Note: the PDK is modified. The flow below ran on IHP SG13G2 with a modified .lib file, in which the cells' delays, pin capacitances and power were randomly rescaled. The results are therefore not those of the original IHP SG13G2. The other PDK files (.lef, .gds, wire RC) are unchanged.

==> src/rtl/serial_adder_ctrl.sv <==
// -----------------------------------------------------------------------------
// serial_adder_ctrl
//
// Bit-serial adder controller. A single 1-bit full-adder cell is reused over
// WIDTH clock cycles to add two WIDTH-bit operands, least significant bit
// first. Operands are captured into shift registers on an accepted start.
// The carry is held in a flop between bits. Sum bits are shifted in at the
// top of the result register, so after WIDTH bits the LSB sits at bit 0.
//
// Ports:
//   clk    in   1      clock, rising edge
//   rst    in   1      asynchronous active-high reset
//   start  in   1      request, sampled only while ready=1
//   ready  out  1      high in IDLE only
//   a      in   WIDTH  operand A, captured on the accepted start
//   b      in   WIDTH  operand B, captured on the accepted start
//   cin    in   1      carry-in, captured on the accepted start
//   sub    in   1      (only with SERIAL_ADDER_SUB_EN) 1 = compute a-b
//   busy   out  1      high while bits are being processed
//   done   out  1      high while the result is valid
//   ack    in   1      consumer acknowledge, sampled only while done=1
//   sum    out  WIDTH  result, valid while done=1
//   cout   out  1      final carry-out (no-borrow flag when subtracting)
//
// Optional build macro: SERIAL_ADDER_SUB_EN adds the sub port. Subtraction
// is a + ~b + 1.
// -----------------------------------------------------------------------------
module serial_adder_ctrl #(
  parameter int WIDTH = 8,
  parameter int CNT_W = $clog2(WIDTH) + 1
) (
  input  logic             clk,
  input  logic             rst,
  input  logic             start,
  output logic             ready,
  input  logic [WIDTH-1:0] a,
  input  logic [WIDTH-1:0] b,
  input  logic             cin,
`ifdef SERIAL_ADDER_SUB_EN
  input  logic             sub,
`endif
  output logic             busy,
  output logic             done,
  input  logic             ack,
  output logic [WIDTH-1:0] sum,
  output logic             cout
);

  typedef enum logic [1:0] {
    ST_IDLE = 2'd0,
    ST_RUN  = 2'd1,
    ST_DONE = 2'd2
  } state_t;

  localparam logic [CNT_W-1:0] LAST_CNT = CNT_W'(WIDTH - 1);

  state_t           state_q;
  logic             ready_q;
  logic             busy_q;
  logic             done_q;
  logic [CNT_W-1:0] cnt_q;
  logic [WIDTH-1:0] a_sh_q;
  logic [WIDTH-1:0] b_sh_q;
  logic [WIDTH-1:0] s_sh_q;
  logic             c_q;

  // Full-adder cell outputs for the bit currently at the bottom of the shifters.
  logic             sum_bit_d;
  logic             carry_d;

  // Values loaded into the B shifter and carry flop on an accepted start.
  logic [WIDTH-1:0] b_load_d;
  logic             c_load_d;

  always_comb begin
    sum_bit_d = a_sh_q[0] ^ b_sh_q[0] ^ c_q;
    carry_d   = (a_sh_q[0] & b_sh_q[0]) | (a_sh_q[0] & c_q) | (b_sh_q[0] & c_q);
  end

`ifdef SERIAL_ADDER_SUB_EN
  // Two's-complement subtraction: invert B and force the carry-in to 1.
  always_comb begin
    b_load_d = sub ? ~b : b;
    c_load_d = sub ? 1'b1 : cin;
  end
`else
  always_comb begin
    b_load_d = b;
    c_load_d = cin;
  end
`endif

  // Control and datapath live in one block. ready/busy/done are flops that
  // track the state one-hot, so the handshake outputs never glitch.
  always_ff @(posedge clk or posedge rst) begin
    if (rst) begin
      state_q <= ST_IDLE;
      ready_q <= 1'b1;
      busy_q  <= 1'b0;
      done_q  <= 1'b0;
      cnt_q   <= '0;
      a_sh_q  <= '0;
      b_sh_q  <= '0;
      s_sh_q  <= '0;
      c_q     <= 1'b0;
    end else begin
      case (state_q)
        ST_IDLE: begin
          if (start) begin
            a_sh_q  <= a;
            b_sh_q  <= b_load_d;
            c_q     <= c_load_d;
            cnt_q   <= '0;
            state_q <= ST_RUN;
            ready_q <= 1'b0;
            busy_q  <= 1'b1;
          end
        end
        ST_RUN: begin
          s_sh_q <= {sum_bit_d, s_sh_q[WIDTH-1:1]};
          a_sh_q <= {1'b0, a_sh_q[WIDTH-1:1]};
          b_sh_q <= {1'b0, b_sh_q[WIDTH-1:1]};
          c_q    <= carry_d;
          cnt_q  <= cnt_q + CNT_W'(1);
          if (cnt_q == LAST_CNT) begin
            state_q <= ST_DONE;
            busy_q  <= 1'b0;
            done_q  <= 1'b1;
          end
        end
        ST_DONE: begin
          // Result registers are left untouched so sum/cout persist into IDLE.
          if (ack) begin
            state_q <= ST_IDLE;
            done_q  <= 1'b0;
            ready_q <= 1'b1;
          end
        end
        default: begin
          state_q <= ST_IDLE;
          ready_q <= 1'b1;
          busy_q  <= 1'b0;
          done_q  <= 1'b0;
        end
      endcase
    end
  end

  assign ready = ready_q;
  assign busy  = busy_q;
  assign done  = done_q;
  assign sum   = s_sh_q;
  assign cout  = c_q;

endmodule

==> config.mk <==
export PLATFORM = ihp-sg13g2
export DESIGN_NAME = serial_adder_ctrl
export DESIGN_NICKNAME = d
export VERILOG_FILES = /design/src/rtl/serial_adder_ctrl.sv
export SDC_FILE = /design/constraint.sdc
export NUM_CORES = 1
export LEC_CHECK = 0
export ABC_CLOCK_PERIOD_IN_PS = 1170
export BUFFER_PORTS_ARGS = -buffer_cell sg13g2_buf_2
export CELL_PAD_IN_SITES_DETAIL_PLACEMENT = 2
export CELL_PAD_IN_SITES_GLOBAL_PLACEMENT = 2
export CORE_MARGIN = 22
export CORE_UTILIZATION = 37
export CTS_CLUSTER_DIAMETER = 150
export CTS_CLUSTER_SIZE = 5
export DETAILED_ROUTE_END_ITERATION = 6
export GPL_TIMING_DRIVEN = 0
export LIB_FILES = /design/modified/sg13g2_stdcell_typ_1p20V_25C.lib
export PLACE_DENSITY = 0.79
export SLEW_MARGIN = 20
export SYNTH_ARGS = -nofsm -noshare
export SYNTH_HDL_FRONTEND = slang
export SYNTH_SLANG_ARGS = --single-unit
export TNS_END_PERCENT = 10
==> constraint.sdc <==
create_clock -name clk -period 1.17 [get_ports clk]
set_input_delay 0.117 -clock clk [delete_from_list [all_inputs] [get_ports clk]]
set_output_delay 0.117 -clock clk [all_outputs]
set_load 0.1 [all_outputs]
==> ihp-sg13g2_excerpts/config.mk <==
# Excerpt of ihp-sg13g2/config.mk
# A value set with ?= is a default, which the design's own settings replace.
export DONT_USE_CELLS += \
sg13g2_lgcp_1 \
sg13g2_sighold \
sg13g2_slgcp_1 \
sg13g2_dfrbp_2
export CORE_MARGIN ?= 17.5
export PLACE_DENSITY ?= 0.65
export MIN_ROUTING_LAYER    ?= Metal2
export MAX_ROUTING_LAYER    ?= Metal5
==> ihp-sg13g2_excerpts/tech.lef <==
# Excerpt of ihp-sg13g2/lef/sg13g2_tech.lef
LAYER Metal2
  TYPE ROUTING ;
  DIRECTION VERTICAL ;
  PITCH 0.48 ;
  WIDTH 0.20 ;
END Metal2
LAYER Metal3
  TYPE ROUTING ;
  DIRECTION HORIZONTAL ;
  PITCH 0.42 ;
  WIDTH 0.20 ;
END Metal3
LAYER Metal4
  TYPE ROUTING ;
  DIRECTION VERTICAL ;
  PITCH 0.48 ;
  WIDTH 0.20 ;
END Metal4
LAYER Metal5
  TYPE ROUTING ;
  DIRECTION HORIZONTAL ;
  PITCH 0.42 ;
  WIDTH 0.20 ;
END Metal5
# Excerpt of ihp-sg13g2/lef/sg13g2_stdcell.lef
SITE CoreSite
  CLASS CORE ;
  SIZE 0.48 BY 3.78 ;
END CoreSite
==> ihp-sg13g2_excerpts/setRC.tcl <==
# Excerpt of ihp-sg13g2/setRC.tcl
# kohm/um and pF/um, for estimates until the routed wires are extracted.
set_layer_rc -layer Metal2 -resistance 2.53519E-03 -capacitance 1.69121E-04
set_layer_rc -layer Metal3 -resistance 1.54329E-03 -capacitance 1.82832E-04
set_layer_rc -layer Metal4 -resistance 6.31424E-04 -capacitance 1.66454E-04
set_layer_rc -layer Metal5 -resistance 6.84051E-04 -capacitance 8.57431E-05
set_wire_rc -signal -resistance 2.07259E-03 -capacitance 1.73072E-04
set_wire_rc -clock -resistance 2.48603E-03 -capacitance 1.44812E-04
==> ihp-sg13g2_excerpts/modified/cells.lib <==
/* modified .lib: these are not the original PDK's values */
/* Excerpt of the modified library that the flow read. Cells: for some kinds of gate, the type with
   the most total area after synthesis of run 1. It also covers part of the worst setup path after
   synthesis of run 1. Delay tables are given for some arcs of that path, cut to the rows and
   columns near its slews and loads. Where several tables fit an arc's edges, the slowest sets its
   delay; tables that set no delay on this path are left out. The other tables are samples, cut to
   their first index points. Other cells, attributes and tables are omitted. */
/* /design/modified/sg13g2_stdcell_typ_1p20V_25C.lib (modified) */
library (sg13g2_stdcell_typ_1p20V_25C) {
  delay_model : table_lookup;
  capacitive_load_unit (1,pf);
  leakage_power_unit : "1pW";
  time_unit : "1ns";
  voltage_unit : "1V";
  nom_voltage : 1.2;
  power_lut_template (POWER_7x7ds1) {
    variable_1 : input_transition_time;
    variable_2 : total_output_net_capacitance;
  }
  lu_table_template (TIMING_DELAY_7x7ds1) {
    variable_1 : input_net_transition;
    variable_2 : total_output_net_capacitance;
  }
  power_lut_template (passive_POWER_7x1ds1) {
    variable_1 : input_transition_time;
  }
  cell (sg13g2_a21oi_2) {
    area : 14.5152;
    cell_leakage_power : 224.367;
    pin (Y) {
      direction : "output";
      function : "!((A1*A2)+B1)";
      timing () {
        related_pin : "A1";
        timing_sense : negative_unate;
        timing_type : combinational;
        cell_rise (TIMING_DELAY_7x7ds1) {
          index_1 ("0.0186, 0.0966");
          index_2 ("0.001, 0.0468, 0.078");
          values ( \
            "0.0320169, 0.13389, 0.201752", \
            "0.0504734, 0.15817, 0.226376" \
          );
        }
      }
    }
    pin (A1) {
      direction : "input";
      capacitance : 0.00569678;
    }
    pin (A2) {
      direction : "input";
      capacitance : 0.00595867;
    }
    pin (B1) {
      direction : "input";
      capacitance : 0.00552731;
    }
  }
  cell (sg13g2_and2_1) {
    area : 9.072;
    cell_leakage_power : 123.849;
    pin (X) {
      direction : "output";
      function : "(A*B)";
      timing () {
        related_pin : "A";
        timing_sense : positive_unate;
        timing_type : combinational;
        cell_rise (TIMING_DELAY_7x7ds1) {
          index_1 ("0.0186, 0.0966, 0.174");
          index_2 ("0.001, 0.0234, 0.039");
          values ( \
            "0.051712, 0.105364, 0.139452", \
            "0.07682, 0.131231, 0.16526", \
            "0.0932966, 0.148352, 0.182557" \
          );
        }
      }
    }
    pin (A) {
      direction : "input";
      capacitance : 0.00190692;
    }
    pin (B) {
      direction : "input";
      capacitance : 0.00190209;
    }
  }
  cell (sg13g2_buf_8) {
    area : 23.5872;
    cell_leakage_power : 630.348;
    pin (X) {
      direction : "output";
      function : "A";
      timing () {
        related_pin : "A";
        timing_sense : positive_unate;
        timing_type : combinational;
        cell_rise (TIMING_DELAY_7x7ds1) {
          index_1 ("0.0186, 0.0966");
          index_2 ("0.001, 0.1872, 0.312");
          values ( \
            "0.0659271, 0.151879, 0.203642", \
            "0.110541, 0.19788, 0.249467" \
          );
        }
      }
    }
    pin (A) {
      direction : "input";
      capacitance : 0.0077092;
    }
  }
  cell (sg13g2_dfrbpq_1) {
    area : 48.9888;
    cell_leakage_power : 418.623;
    pin (Q) {
      direction : "output";
      function : "IQ";
      timing () {
        related_pin : "CLK";
        timing_sense : non_unate;
        timing_type : rising_edge;
        cell_rise (TIMING_DELAY_7x7ds1) {
          index_1 ("0.0186, 0.0966");
          index_2 ("0.0648, 0.108");
          values ( \
            "0.340109, 0.460847", \
            "0.378392, 0.49921" \
          );
        }
      }
    }
    pin (CLK) {
      direction : "input";
      capacitance : 0.00216035;
      internal_power () {
        rise_power (passive_POWER_7x1ds1) {
          index_1 ("0.0186, 0.0966");
          values ( \
            "0.0101631, 0.00980766" \
          );
        }
      }
    }
    pin (D) {
      direction : "input";
      capacitance : 0.0011073;
    }
    pin (RESET_B) {
      direction : "input";
      capacitance : 0.00396759;
    }
    ff (IQ,IQN) {
      clear : "RESET_B'";
      clocked_on : "CLK";
      next_state : "D";
    }
  }
  cell (sg13g2_inv_1) {
    area : 5.4432;
    cell_leakage_power : 54.8128;
    pin (Y) {
      direction : "output";
      function : "!(A)";
      timing () {
        related_pin : "A";
        timing_sense : negative_unate;
        timing_type : combinational;
        cell_rise (TIMING_DELAY_7x7ds1) {
          index_1 ("0.0186, 0.0966, 0.174");
          index_2 ("0.001, 0.0234");
          values ( \
            "0.0224155, 0.0925376", \
            "0.0434184, 0.138843", \
            "0.0539106, 0.175523" \
          );
        }
      }
    }
    pin (A) {
      direction : "input";
      capacitance : 0.00189252;
    }
  }
  cell (sg13g2_mux2_1) {
    area : 18.144;
    cell_leakage_power : 187.218;
    pin (X) {
      direction : "output";
      function : "(!S*A0)+(S*A1)";
      timing () {
        related_pin : "A0";
        timing_sense : positive_unate;
        timing_type : combinational;
        cell_rise (TIMING_DELAY_7x7ds1) {
          index_1 ("0.0186, 0.0966, 0.174");
          index_2 ("0.001, 0.0234");
          values ( \
            "0.0987584, 0.187037", \
            "0.143152, 0.231846", \
            "0.173361, 0.263172" \
          );
        }
      }
    }
    pin (A0) {
      direction : "input";
      capacitance : 0.00194638;
    }
    pin (A1) {
      direction : "input";
      capacitance : 0.00201923;
    }
    pin (S) {
      direction : "input";
      capacitance : 0.00353522;
    }
  }
  cell (sg13g2_nand2_1) {
    area : 7.2576;
    cell_leakage_power : 70.6837;
    pin (Y) {
      direction : "output";
      function : "!(A*B)";
      timing () {
        related_pin : "A";
        timing_sense : negative_unate;
        timing_type : combinational;
        cell_rise (TIMING_DELAY_7x7ds1) {
          index_1 ("0.0186, 0.0966");
          index_2 ("0.001, 0.0234");
          values ( \
            "0.0302149, 0.115524", \
            "0.0581284, 0.172252" \
          );
        }
      }
      internal_power () {
        related_pin : "B";
        rise_power (POWER_7x7ds1) {
          index_1 ("0.0186, 0.0966");
          index_2 ("0.001, 0.0234");
          values ( \
            "0.00147698, 0.00158869", \
            "0.00136147, 0.00148561" \
          );
        }
      }
    }
    pin (A) {
      direction : "input";
      capacitance : 0.00204901;
    }
    pin (B) {
      direction : "input";
      capacitance : 0.00211447;
    }
  }
  cell (sg13g2_nor2_1) {
    area : 7.2576;
    cell_leakage_power : 65.5096;
    pin (Y) {
      direction : "output";
      function : "!(A+B)";
      timing () {
        related_pin : "A";
        timing_sense : negative_unate;
        timing_type : combinational;
        cell_rise (TIMING_DELAY_7x7ds1) {
          index_1 ("0.0186, 0.0966, 0.174");
          index_2 ("0.001, 0.0234, 0.039");
          values ( \
            "0.0465622, 0.191938, 0.291593", \
            "0.0728278, 0.226484, 0.326474", \
            "0.0870995, 0.256628, 0.357893" \
          );
        }
      }
    }
    pin (A) {
      direction : "input";
      capacitance : 0.00282783;
    }
    pin (B) {
      direction : "input";
      capacitance : 0.00271473;
    }
  }
  cell (sg13g2_o21ai_1) {
    area : 9.072;
    cell_leakage_power : 129.173;
    pin (Y) {
      direction : "output";
      function : "!((A1+A2)*B1)";
      timing () {
        related_pin : "A2";
        timing_sense : negative_unate;
        timing_type : combinational;
        cell_fall (TIMING_DELAY_7x7ds1) {
          index_1 ("0.0186, 0.0966, 0.174");
          index_2 ("0.001, 0.0234");
          values ( \
            "0.0314579, 0.106938", \
            "0.0500525, 0.134993", \
            "0.060217, 0.158122" \
          );
        }
      }
      internal_power () {
        related_pin : "B1";
        rise_power (POWER_7x7ds1) {
          index_1 ("0.0186, 0.0966");
          index_2 ("0.001, 0.0234");
          values ( \
            "0.0012083, 0.00157471", \
            "0.00109887, 0.00140631" \
          );
        }
      }
    }
    pin (A1) {
      direction : "input";
      capacitance : 0.00259609;
    }
    pin (A2) {
      direction : "input";
      capacitance : 0.00257226;
    }
    pin (B1) {
      direction : "input";
      capacitance : 0.00247142;
    }
  }
  cell (sg13g2_or2_1) {
    area : 9.072;
    cell_leakage_power : 67.788;
    pin (X) {
      direction : "output";
      function : "(A+B)";
      timing () {
        related_pin : "A";
        timing_sense : positive_unate;
        timing_type : combinational;
        cell_rise (TIMING_DELAY_7x7ds1) {
          index_1 ("0.0186, 0.0966");
          index_2 ("0.001, 0.0234, 0.039");
          values ( \
            "0.0400204, 0.0868621, 0.1177", \
            "0.0664066, 0.11362, 0.144495" \
          );
        }
      }
    }
    pin (A) {
      direction : "input";
      capacitance : 0.00195031;
    }
    pin (B) {
      direction : "input";
      capacitance : 0.00181472;
    }
  }
  cell (sg13g2_xnor2_1) {
    area : 14.5152;
    cell_leakage_power : 202.558;
    pin (Y) {
      direction : "output";
      function : "!(A^B)";
      timing () {
        related_pin : "B";
        timing_sense : positive_unate;
        timing_type : combinational;
        when : "A";
        cell_rise (TIMING_DELAY_7x7ds1) {
          index_1 ("0.0186, 0.0966");
          index_2 ("0.001, 0.0234");
          values ( \
            "0.0667105, 0.132198", \
            "0.0983244, 0.165289" \
          );
        }
      }
    }
    pin (A) {
      direction : "input";
      capacitance : 0.0037666;
    }
    pin (B) {
      direction : "input";
      capacitance : 0.00340917;
    }
  }
  cell (sg13g2_xor2_1) {
    area : 14.5152;
    pin (X) {
      direction : "output";
      function : "(A^B)";
      timing () {
        related_pin : "B";
        timing_sense : positive_unate;
        timing_type : combinational;
        when : "!A";
        cell_rise (TIMING_DELAY_7x7ds1) {
          index_1 ("0.3294, 0.6408, 1.263");
          index_2 ("0.001, 0.0234, 0.039");
          values ( \
            "0.155726, 0.284162, 0.372191", \
            "0.199069, 0.330044, 0.418423", \
            "0.257475, 0.395018, 0.483637" \
          );
        }
      }
    }
    pin (A) {
      direction : "input";
      capacitance : 0.00384933;
    }
    pin (B) {
      direction : "input";
      capacitance : 0.00344086;
    }
  }
}
The following results are with the modified .lib, not the original.
== Cells and area after synthesis of run 1, for the excerpt's cell types ==
Instances and area
  dfrbpq_1: number 34, area 1665.6 um^2
  o21ai_1: number 23, area 208.7 um^2
  nand2_1: number 25, area 181.4 um^2
  mux2_1: number 8, area 145.2 um^2
  and2_1: number 14, area 127.0 um^2
  a21oi_2: number 7, area 101.6 um^2
  buf_8: number 4, area 94.3 um^2
  inv_1: number 8, area 43.5 um^2
  nor2_1: number 4, area 29.0 um^2
  xnor2_1: number 1, area 14.5 um^2
  xor2_1: number 1, area 14.5 um^2
  or2_1: number 1, area 9.1 um^2
  other types (11): number 32, area 346.2 um^2
  all cells: number 162, area 2980.8 um^2

== Slew, load and delay along the worst setup path after synthesis of run 1 ==
OpenSTA, ideal clock, no wires.
Launch
  path kind: reg2reg
  launch clock arrival: 0.0000 ns
Arcs
  dfrbpq_1: pins CLK to Q, edge in and out rise to rise, slew at the input 0.0000 ns, load capacitance 0.1054 pF, arc delay 0.4445 ns, output arrival 0.4445 ns
  xor2_1: pins B to X, edge in and out rise to rise, slew at the input 0.4362 ns, load capacitance 0.0034 pF, arc delay 0.1846 ns, output arrival 0.6291 ns
  xnor2_1: pins B to Y, edge in and out rise to rise, slew at the input 0.0906 ns, load capacitance 0.0027 pF, arc delay 0.1010 ns, output arrival 0.7301 ns
  o21ai_1: pins A2 to Y, edge in and out rise to fall, slew at the input 0.0653 ns, load capacitance 0.0011 pF, arc delay 0.0430 ns, output arrival 0.7731 ns
End of the path
  arrival time: 0.7731 ns
  data required time: 1.0484 ns
  setup slack: 0.2753 ns

The following results are with the modified .lib, not the original.
==> results by group, run 1 <==
Status
  – Run status: completed

Synth
  – Post-Syn Area per Cell: roughly 18 um2
  – Post-Syn Area: around 3000 um2
  – Register area share after synthesis: 55.9%
  – Syn. warnings: 1
  – Syn_nets: 183
  – Seq cells post-synth: 34
  – Distinct cells, synth: 23
  – Mapped Cells: 162

Min path
  – Worst hold stages: 3
  – Worst Min Path Start: b[2]
  – Hold Crit Class: in -> reg
  – Hold Crit Endpoint: b_sh_q[2]$_DFFE_PP0P_

Routing
  – Via count: about 1300
  – DRC errors left: 0
  – Remaining antenna violation count: 0
  – First-pass detailed-route iteration total: 4
  – First-iteration detailed-routing DRC count: 56
  – Post-DR vias/cell: 5.85
  – Avg WL per Cell: 29.9 um
  – WL final: approximately 6700 um

STA
  – Pins over their fanout limit: 0
  – RSZ-0062 raised after global routing: no
  – Final Hold Fails: 0
  – Minimum clock period: 1110 ps
  – Worst slew pin tran: 258 ps
  – Final setup fails: 0
  – Clk_skew: 2.41 ps
  – Tcrit/Tclk final: 95.2%
  – Fin. max-slew vios: 0
  – Max Fclk: 897 MHz
  – Max-slew headroom: between 80% and 90%
  – Final TNS setup: 0 ps

Floorplanning
  – Site row count: 23
  – Die W: roughly 130 um
  – Die area: between 15000 and 20000 um2
  – Well tap count: 0
  – I/O pin cnt: 33
  – CORE AREA: 7760 um2
  – Initial cell density of the core: 38.4%
  – Die extent in y: between 100 and 150 um

Worst setup path
  – Max FO, Critical Path: 8
  – Worst Setup SP: state_q[1]$_DFFE_PP0P_
  – CP Capture Type: register
  – Worst Path Arrival: 1260 ps
  – R2r setup slk: 60 ps
  – Reg2reg end: sum[2]$_DFFE_PP0P_
  – Critical path's slowest cell: dfrbpq_2
  – WP data required: ~1300 ps
  – CP Cell Sequence: nor2b_2 > buf_8 > buf_1 > mux2_1
  – Largest stage delay, worst path: around 270 ps
  – CP startpoint kind: register
  – Worst reg2reg path depth: 4
  – Worst r2r src: state_q[1]$_DFFE_PP0P_
  – Worst Setup Path Type: reg -> reg

Clock network
  – CTS Buf Count: 9
  – Clk pin slew, worst setup/hold paths: 50 ps
  – H-tree Lvls: 3
  – Clock Sink Count: 34
  – Clk buf depth: 2
  – Later-pin clock latency in the skew report: 270 ps
  – CTS tree: built
  – Hold bufs inserted after CTS: 0
  – Root buffer cell: buf_4

Global route
  – Vias in the first global route: 1467
  – Congestion Overflow GR: 0
  – Pin count of the biggest net entering global routing: 9
  – Antenna violations before repair: 0
  – First-pass GRT wire length: 10200 um
  – Total GRT Usage: 5.38%

Power
  – Leakage: 301 nW
  – P per Cell Area: between 1000 and 1500 nW/um2
  – VDD IR-drop max: between 10 and 15 mV

Place
  – Routability Congestion: approximately 0.48
  – Area after DPL: ~3400 um2
  – Placed Cells: 206
  – Port Buf Inserts: 32
  – HPWL Detailed: between 5000 and 6000 um

Finish
  – Final nets: between 200 and 250
  – Finished Layout Cells: about 220
  – Share of layout cells above drive strength 1: between 30 and 40%
  – Layout area overhead: 20.6%
  – # diodes: 0
  – Final instance area: 3590 um2
  – Filler Cell Count: approximately 510

Run
  – Number of max-cap violations: 0
[power by group]
part           total, W  internal (W)  switching (W)
Sequential      0.00231       0.00210       0.000204
Combinational   0.00232      0.000945        0.00138
Clock          0.000720      0.000457       0.000263
Total           0.00535       0.00351        0.00185
[flip-flops by register name (all words and copies together) (netlist names)]
register	count
b_sh_q	8
sum	8
done	1
ready	1
state_q	2
cout	1
busy	1
cnt_q	4
a_sh_q	8
[cells by family after synthesis]
family | after synthesis | synth area share, %
AOI/OAI and AO/OA | 46 | 15.8
DFF | 34 | 55.9
xor gates and xnor gates | 2 | 0.974
muxes | 8 | 4.87
and+or+nand+nor | 55 | 15.2
buffers and inverters | 17 | 7.37
[synthesized netlist by cell type]
cell type	instances	area share, %
dfrbpq_1	34	56
nand2_1	25	6.1
o21ai_1	23	7.0
and2_1	14	4.3
a21oi_1	8	2.4
a22oi_1	8	2.9
inv_1	8	1.5
mux2_1	8	4.9
a21oi_2	7	3.4
buf_8	4	3.2
nand2b_1	4	1.2
nor2_1	4	0.97
nand3_1	3	0.91
buf_2	2	0.61
buf_4	2	0.97
inv_16	1	1.2
nand2_2	1	0.37
nor2b_1	1	0.30
nor2b_2	1	0.43
nor3_1	1	0.30
or2_1	1	0.30
xnor2_1	1	0.49
xor2_1	1	0.49
[per-stage QoR]
step           setup slack (ps)  util [%]  hold slack, ps  power (W)
5_1_grt                    5.79      46.3            4.41    0.00564
2_1_floorplan               275         -             217    0.00394
3_5_place_dp               -310      43.3             270    0.00457
4_1_cts                    26.1      46.2            21.0    0.00539
6_report                   55.7      46.3            27.9    0.00535
3_3_place_gp               14.2      42.1             267    0.00436
[cell type report]
cell class / count / area, um2 / share of cell area [%]
buffer: 8 / 142 / 3.94
clock buffer: 15 / 185 / 5.15
inverter: 9 / 78.0 / 2.17
multi-input combinational: 111 / 1100 / 30.5
sequential: 34 / 1670 / 46.4
timing repair buffer: 47 / 426 / 11.9
[how the worst max path moves through the flow]
stage | endpoint | slack [ps] | depth (start not counted)
finish | sum[2]$_DFFE_PP0P_ | 60 | 4
global route | b_sh_q[5]$_DFFE_PP0P_ | 6 | 7
CTS | b_sh_q[5]$_DFFE_PP0P_ | 30 | 7
detailed placement | b_sh_q[5]$_DFFE_PP0P_ | -310 | 7
global placement | b_sh_q[5]$_DFFE_PP0P_ | 10 | 2
floorplan | sum[7]$_DFFE_PP0P_ | 280 | 3
[metal layers]
metal	share of wire, %	wire [um]	vias up	track usage (%)
Metal5	0	0	-	0
Metal4	0.25	17	0	0
Metal3	41	2770	6	7.62
Metal2	58	3900	612	14.9
Metal1	-	-	693	-
[placed cells by master, fill, tap and decap left out, drive strengths merged]
cell type / netlist / final
a22oi: 8 / 8
dfrbpq: 34 / 34
mux2: 8 / 8
nor3: 1 / 1
or2: 1 / 1
xnor2: 1 / 1
a21oi: 15 / 15
and2: 14 / 14
nor2: 4 / 4
xor2: 1 / 1
nand2b: 4 / 4
buf: 8 / 70
inv: 9 / 9
nand2: 26 / 26
o21ai: 23 / 23
nand3: 3 / 3
nor2b: 2 / 2
[critical path, delay by kind of cell (launching register included)]
kind,cells,cell delay (ps)
buf+inv,2,330
simple gates,1,140
flops,1,270
mux,1,260
[repair_timing]
action / in CTS / in global routing
setup endpoints to repair: 24 / 9
gates cloned: 0 / 0
gates resized for setup: 4 / 3
pin swaps: 1 / 0
setup buffers: 3 / 0
(Power assumes the default switching activity.)
==> run 2: changes to the inputs <==
--- a/config.mk
+++ b/config.mk
@@ -17,6 +17,8 @@
 export GPL_TIMING_DRIVEN = 0
 export LIB_FILES = /design/modified/sg13g2_stdcell_typ_1p20V_25C.lib
 export PLACE_DENSITY = 0.79
+export RECOVER_POWER = 25
+export SETUP_SLACK_MARGIN = 0.05
 export SLEW_MARGIN = 20
 export SYNTH_ARGS = -nofsm -noshare
 export SYNTH_HDL_FRONTEND = slang
The following results are with the modified .lib, not the original.
==> results by group, run 2 (synthesis gave the netlist of run 1 again) <==
Status
  – Run status: completed

Routing
  – First-pass detailed-route iteration total: 4 (unchanged)
  – First-iteration detailed-routing DRC count: 63 (+13%)
  – Post-DR vias/cell: 5.90 (+0.77%)
  – Metal4 routed WL: 17 um (unchanged)
  – Metal2 wire length: 3930 um (+0.82%)
  – Remaining antenna violation count: 0 (unchanged)
  – WL final: 6730 um (+0.64%)
  – DR top layer: Metal4
  – DRC errors left: 0 (unchanged)
  – Avg WL per Cell: 29.9 um (+0.20%)
  – Metal3 WL: 2780 um (+0.36%)
  – Via count: 1327 (+1.2%)

Power
  – Net Sw Frac: 34.4% (-0.086 points)
  – P per Cell Area: 1490 nW/um2 (about the same)
  – Sequential share of power: 42.8% (-0.3 points)
  – VDD IR-drop max: 9.81 mV (-33%)
  – Combinational fraction of design power: 43.8% (+0.4 points)
  – Net Switching: 0.00185 W (+0.18%)
  – Clock share of power: 13.4% (about the same)
  – Final Power: 0.00538 W (+0.43%)
  – Int Power: 0.00353 W (+0.56%)
  – Leakage: 301 nW (-0.20%)

Clock network
  – Clock Sink Count: 34 (unchanged)
  – Clk buf depth: 2 (unchanged)
  – CTS Buf Count: 9 (unchanged)
  – Root buffer cell: buf_4
  – Hold bufs inserted after CTS: 0 (unchanged)
  – Clk pin slew, worst setup/hold paths: 50 ps (about the same)
  – CTS tree: built
  – Later-pin clock latency in the skew report: 270 ps (about the same)
  – H-tree Lvls: 3 (unchanged)

Worst setup path
  – CP startpoint kind: register
  – Worst Path Arrival: 1200 ps (-60 ps)
  – Worst r2r src: state_q[1]$_DFFE_PP0P_
  – Worst Setup Path Type: reg -> reg
  – CP Capture Type: register
  – Worst Setup SP: state_q[1]$_DFFE_PP0P_
  – Critical path's slowest cell: dfrbpq_2
  – CP Cell Sequence: inv_16 > o21ai_1 > buf_2 > buf_4 > buf_2 > nand2_1 > o21ai_1
  – WP data required: 1320 ps (about the same)
  – Largest stage delay, worst path: 250 ps (-20 ps)
  – Max FO, Critical Path: 8 (unchanged)

Global route
  – Vias in the first global route: 1467 (unchanged)
  – Pin count of the biggest net entering global routing: 9 (unchanged)
  – Antenna violations before repair: 0 (unchanged)
  – First-pass GRT wire length: 10200 um (unchanged)
  – Congestion Overflow GR: 0 (unchanged)
  – Total GRT Usage: 5.38% (unchanged)

Floorplanning
  – Well tap count: 0 (unchanged)
  – Die W: 134 um (unchanged)
  – Die area: 17900 um2 (unchanged)
  – CORE AREA: 7760 um2 (unchanged)
  – I/O pin cnt: 33 (unchanged)
  – Site row count: 23 (unchanged)
  – Initial cell density of the core: 38.4% (unchanged)
  – Die extent in y: 134 um (unchanged)

STA
  – Max Fclk: 947 MHz (+5.5%)
  – Final setup fails: 0 (unchanged)
  – Minimum clock period: 1060 ps (-58.2 ps)
  – Tcrit/Tclk final: 90.3% (-5.0 points)
  – Setup WS post-layout: 114 ps (+58.2 ps)
  – Worst slew pin tran: 263 ps (+4.17 ps)
  – Max-slew headroom: 89.5% (-0.17 points)
  – Fin. max-slew vios: 0 (unchanged)
  – Final Hold Fails: 0 (unchanged)
  – RSZ-0062 raised after global routing: yes
  – Pins over their fanout limit: 0 (unchanged)
  – Clk_skew: 2.94 ps (+0.533 ps)

Run
  – Number of max-cap violations: 0 (unchanged)

Finish
  – Most frequent cells in the layout: buf_2, dfrbpq_1, nand2_1
  – Final nets: 242 (+0.41%)
  – Layout area overhead: 21.1%
  – Share of layout cells above drive strength 1: 32.9% (+0.30 points)
  – # diodes: 0 (unchanged)
  – Final instance area: 3610 um2 (+0.40%)
  – Most common cell after layout, fill and taps aside: buf_2

Place
  – Port Buf Inserts: 32 (unchanged)
  – Routability Congestion: 0.485 (unchanged)
  – HPWL Detailed: 5170 um (unchanged)
  – Setup WS pre-CTS: -310 ps (unchanged)
  – Area after DPL: 3360 um2 (unchanged)

Min path
  – Hold Crit Class: in -> reg
  – Worst Min Path Start: b[2]
[run 2: critical path: cells and delay by family, from the launching register on]
kind | cells | cell delay (ps)
AO/OA/AOI/OAI | 2 | 70
buffers and inverters | 4 | 520
flip-flops | 1 | 250
AND/OR/NAND/NOR | 1 | 100
[run 2: layout make-up]
class	count	area (um2)
flip-flops and latches	34	1670
inverters	9	78.0
multi-input cells	111	1100
fillers	506	4150
repair buffers	48	441
plain buffers	8	142
clock buffers	15	185
[run 2: power groups by stage]
| stage | Clock [W] | Sequential [W] | Combinational (W) |
|---|---|---|---|
| 2_1_floorplan | 0 | 0.00285 | 0.00109 |
| 3_5_place_dp | 0 | 0.00233 | 0.00224 |
| 4_1_cts | 0.000732 | 0.00231 | 0.00234 |
| 3_3_place_gp | 0 | 0.00229 | 0.00206 |
| 6_report | 0.000722 | 0.00230 | 0.00235 |
| 5_1_grt | 0.000785 | 0.00235 | 0.00253 |
[run 2: stage by stage]
stage | utilization [%] | instances | setup TNS (ps) | hold WS [ps]
after floorplan | - | 162 | 0 | 217
after detailed placement | 43.3 | 206 | -4020 | 270
after global placement | 42.1 | 194 | 0 | 267
final | 46.5 | 225 | 0 | 27.4
after CTS | 46.2 | 224 | 0 | 21.0
after global routing | 46.5 | 225 | 0 | 4.31
[run 2: final timing paths]
check                      depth (start not counted)                     to  slack (ps)
max                                                7  b_sh_q[2]$_DFFE_PP0P_         110
min                                                3  b_sh_q[2]$_DFFE_PP0P_          30
max reg2reg                                        7  b_sh_q[2]$_DFFE_PP0P_         110
min reg2reg                                        2  b_sh_q[2]$_DFFE_PP0P_         280
max in group asynchronous                          5  b_sh_q[3]$_DFFE_PP0P_         260
min in group asynchronous                          3     sum[6]$_DFFE_PP0P_         300
[run 2: routing by layer]
metal   GRT usage, %  vias up
Metal5             0        -
Metal1             -      696
Metal4             0        0
Metal3          7.62        6
Metal2          14.9      625
[run 2: timing repair]
item / in CTS / in global routing
setup endpoints to repair: 26 / 20
setup buffers: 3 / 1
pin swaps: 1 / 0
cloned: 0 / 0
gates resized for setup: 4 / 5
==> run 3: changes to the inputs <==
--- a/config.mk
+++ b/config.mk
@@ -18,7 +18,7 @@
 export LIB_FILES = /design/modified/sg13g2_stdcell_typ_1p20V_25C.lib
 export PLACE_DENSITY = 0.79
 export RECOVER_POWER = 25
-export SETUP_SLACK_MARGIN = 0.05
+export SETUP_SLACK_MARGIN = 0.4
 export SLEW_MARGIN = 20
 export SYNTH_ARGS = -nofsm -noshare
 export SYNTH_HDL_FRONTEND = slang
The following results are with the modified .lib, not the original.
==> results by group, run 3 (synthesis gave the netlist of run 1 again) <==
Status
  – Run status: completed

STA
  – Tcrit/Tclk final: 81.8% (-8.4 points)
  – Pins over their fanout limit: 0 (unchanged)
  – Max-slew headroom: 89.8% (+0.24 points)
  – Final setup fails: 0 (unchanged)
  – Final Hold Fails: 0 (unchanged)
  – Fin. max-slew vios: 0 (unchanged)
  – Worst slew pin tran: 257 ps (-6.07 ps)
  – Worst hold margin: 32.3 ps (+4.94 ps)
  – Max Fclk: 1040 MHz (+10%)
  – Clk_skew: 5.14 ps (+2.19 ps)
  – Minimum clock period: 957 ps (-98.7 ps)
  – RSZ-0062 raised after global routing: yes

Clock network
  – Clk buf depth: 2 (unchanged)
  – CTS Buf Count: 9 (unchanged)
  – Clock Sink Count: 34 (unchanged)
  – Hold bufs inserted after CTS: 0 (unchanged)
  – CTS tree: built
  – Root buffer cell: buf_4
  – Clk pin slew, worst setup/hold paths: 50 ps (about the same)
  – H-tree Lvls: 3 (unchanged)
  – Later-pin clock latency in the skew report: 260 ps (about the same)

Power
  – Int Power: 0.00400 W (+13%)
  – Net Switching: 0.00198 W (+6.9%)
  – Clock share of power: 12.0% (-1.4 points)
  – Leakage: 286 nW (-4.8%)
  – Net Sw Frac: 33.1% (-1.3 points)
  – P per Cell Area: 1530 nW/um2 (+2.7%)
  – Sequential share of power: 38.9% (-3.9 points)
  – VDD IR-drop max: 12.2 mV (+24%)
  – Combinational fraction of design power: 49.1% (+5.3 points)

Worst setup path
  – Largest stage delay, worst path: 210 ps (-40 ps)
  – Worst Setup Path Type: reg -> reg
  – CP startpoint kind: register
  – Worst Path Arrival: 1100 ps (-100 ps)
  – CP Capture Type: register
  – Critical path's slowest cell: dfrbpq_2
  – CP Cell Sequence: nor2b_2 > buf_8 > buf_16 > mux2_1
  – WP data required: 1310 ps (about the same)
  – Worst path top cell family by delay: buffers and inverters
  – Max FO, Critical Path: 8 (unchanged)
  – Crit path buf inv count: 2 (-2)

Routing
  – First-iteration detailed-routing DRC count: 49 (-22%)
  – Avg WL per Cell: 31.7 um (+6.1%)
  – WL final: 7330 um (+8.9%)
  – Post-DR vias/cell: 5.95 (+0.85%)
  – Remaining antenna violation count: 0 (unchanged)
  – Metal2 wire length: 4370 um (+11%)
  – Metal3 WL: 2910 um (+4.5%)
  – Metal4 routed WL: 54 um (+220%)
  – DRC errors left: 0 (unchanged)
  – Via count: 1374 (+3.5%)
  – First-pass detailed-route iteration total: 3 (-1)

Floorplanning
  – Die area: 17900 um2 (unchanged)
  – I/O pin cnt: 33 (unchanged)
  – Site row count: 23 (unchanged)
  – Well tap count: 0 (unchanged)
  – CORE AREA: 7760 um2 (unchanged)
  – Die extent in y: 134 um (unchanged)
  – Die W: 134 um (unchanged)
  – Initial cell density of the core: 38.4% (unchanged)

Finish
  – Most common cell after layout, fill and taps aside: buf_2
  – Final nets: 248 (+2.5%)
  – Layout area overhead: 31.1%
  – # diodes: 0 (unchanged)
  – Share of layout cells above drive strength 1: 38.1% (+5.2 points)
  – Final instance area: 3910 um2 (+8.3%)
  – Most frequent cells in the layout: buf_2, dfrbpq_1, o21ai_1

Place
  – Routability Congestion: 0.491 (+1.4%)
  – Area after DPL: 3370 um2 (+0.22%)
  – Port Buf Inserts: 32 (unchanged)
  – HPWL Detailed: 5290 um (+2.5%)

Global route
  – GRT Metal3 Usage: 8.06% (+0.44 points)
  – Congestion Overflow GR: 0 (unchanged)
  – GRT Max-Usage Layer: Metal2
  – GR Util Metal4: 0% (unchanged)
  – Pin count of the biggest net entering global routing: 9 (unchanged)
  – Antenna violations before repair: 0 (unchanged)
  – Vias in the first global route: 1545 (+5.3%)
  – First-pass GRT wire length: 11100 um (+8.8%)
  – Grt Metal2 use: 16.7% (+1.8 points)
  – Total GRT Usage: 5.90% (+0.52 points)

Min path
  – Hold Crit Class: in -> reg

Run
  – Number of max-cap violations: 0 (unchanged)
==> run 3: cell types whose count changed in the layout (fill, tap and decap cells not counted) <==
cell      before  now
dfrbpq_2       1    3
buf_1          8   11
buf_2         46   43
nor2_1         4    3
nor2_2         0    1
nand2_2        1    9
buf_4         12   10
nand2_1       25   17
dfrbpq_1      33   31
buf_16         0    5
buf_8          5    8
==> run 3: layout make-up <==
class | instances | area [um2]
Sequential cell | 34 | 1670
Inverter | 9 | 78.0
Buffer | 8 | 165
Timing Repair Buffer | 54 | 680
Fill cell | 490 | 3850
Multi-Input combinational cell | 111 | 1130
Clock buffer | 15 | 185
==> run 3: per-layer routing <==
metal   up-vias  part of all wire, %
Metal1      713                    -
Metal2      651                   60
Metal3       10                   40
Metal4        0                 0.74
Metal5        -                    0
==> run 3: worst reg2reg max path, stage by stage, from the launching register on <==
cell      delay [ps]
dfrbpq_2         210
nor2b_2          200
buf_8            140
buf_16            90
mux2_1           200
==> run 3: final timing paths <==
check                                       startpoint                    end  slack [ps]  depth (start not counted)
worst max-delay path            state_q[0]$_DFFE_PP0P_     sum[4]$_DFFE_PP0P_         210                          4
worst max register to register  state_q[0]$_DFFE_PP0P_     sum[4]$_DFFE_PP0P_         210                          4
max in group asynchronous                          rst  b_sh_q[3]$_DFFE_PP0P_         240                          5
min in group asynchronous                          rst   cnt_q[0]$_DFFE_PP0P_         300                          3
worst min register to register   a_sh_q[2]$_DFFE_PP0P_  a_sh_q[2]$_DFFE_PP0P_         290                          2
worst min-delay path                              a[4]  a_sh_q[4]$_DFFE_PP0P_          30                          3
==> run 3: power by group through the flow <==
stage | Clock, W | Combinational [W] | Sequential [W]
after floorplan | 0 | 0.00108 | 0.00286
after global placement | 0 | 0.00207 | 0.00230
after detailed placement | 0 | 0.00225 | 0.00233
after CTS | 0.000739 | 0.00282 | 0.00232
after global routing | 0.000784 | 0.00312 | 0.00236
final | 0.000717 | 0.00294 | 0.00232
==> run 3: per-stage QoR <==
step	setup WS [ps]	power [W]	cells	util, %	TNS, ps
final	213	0.00598	231	50.4	0
after global routing	173	0.00627	231	50.4	0
after CTS	230	0.00588	231	49.2	0
after detailed placement	-286	0.00458	206	43.4	-2390
after global placement	267	0.00437	194	42.2	0
after floorplan	362	0.00394	162	-	0
==> run 3: timing repair <==
item | 4_1_cts | 5_1_grt
setup buffers | 10 | 0
setup endpoints to repair | 52 | 53
pin swaps | 1 | 1
hold endpoints to repair | 0 | 0
gates resized for setup | 29 | 12
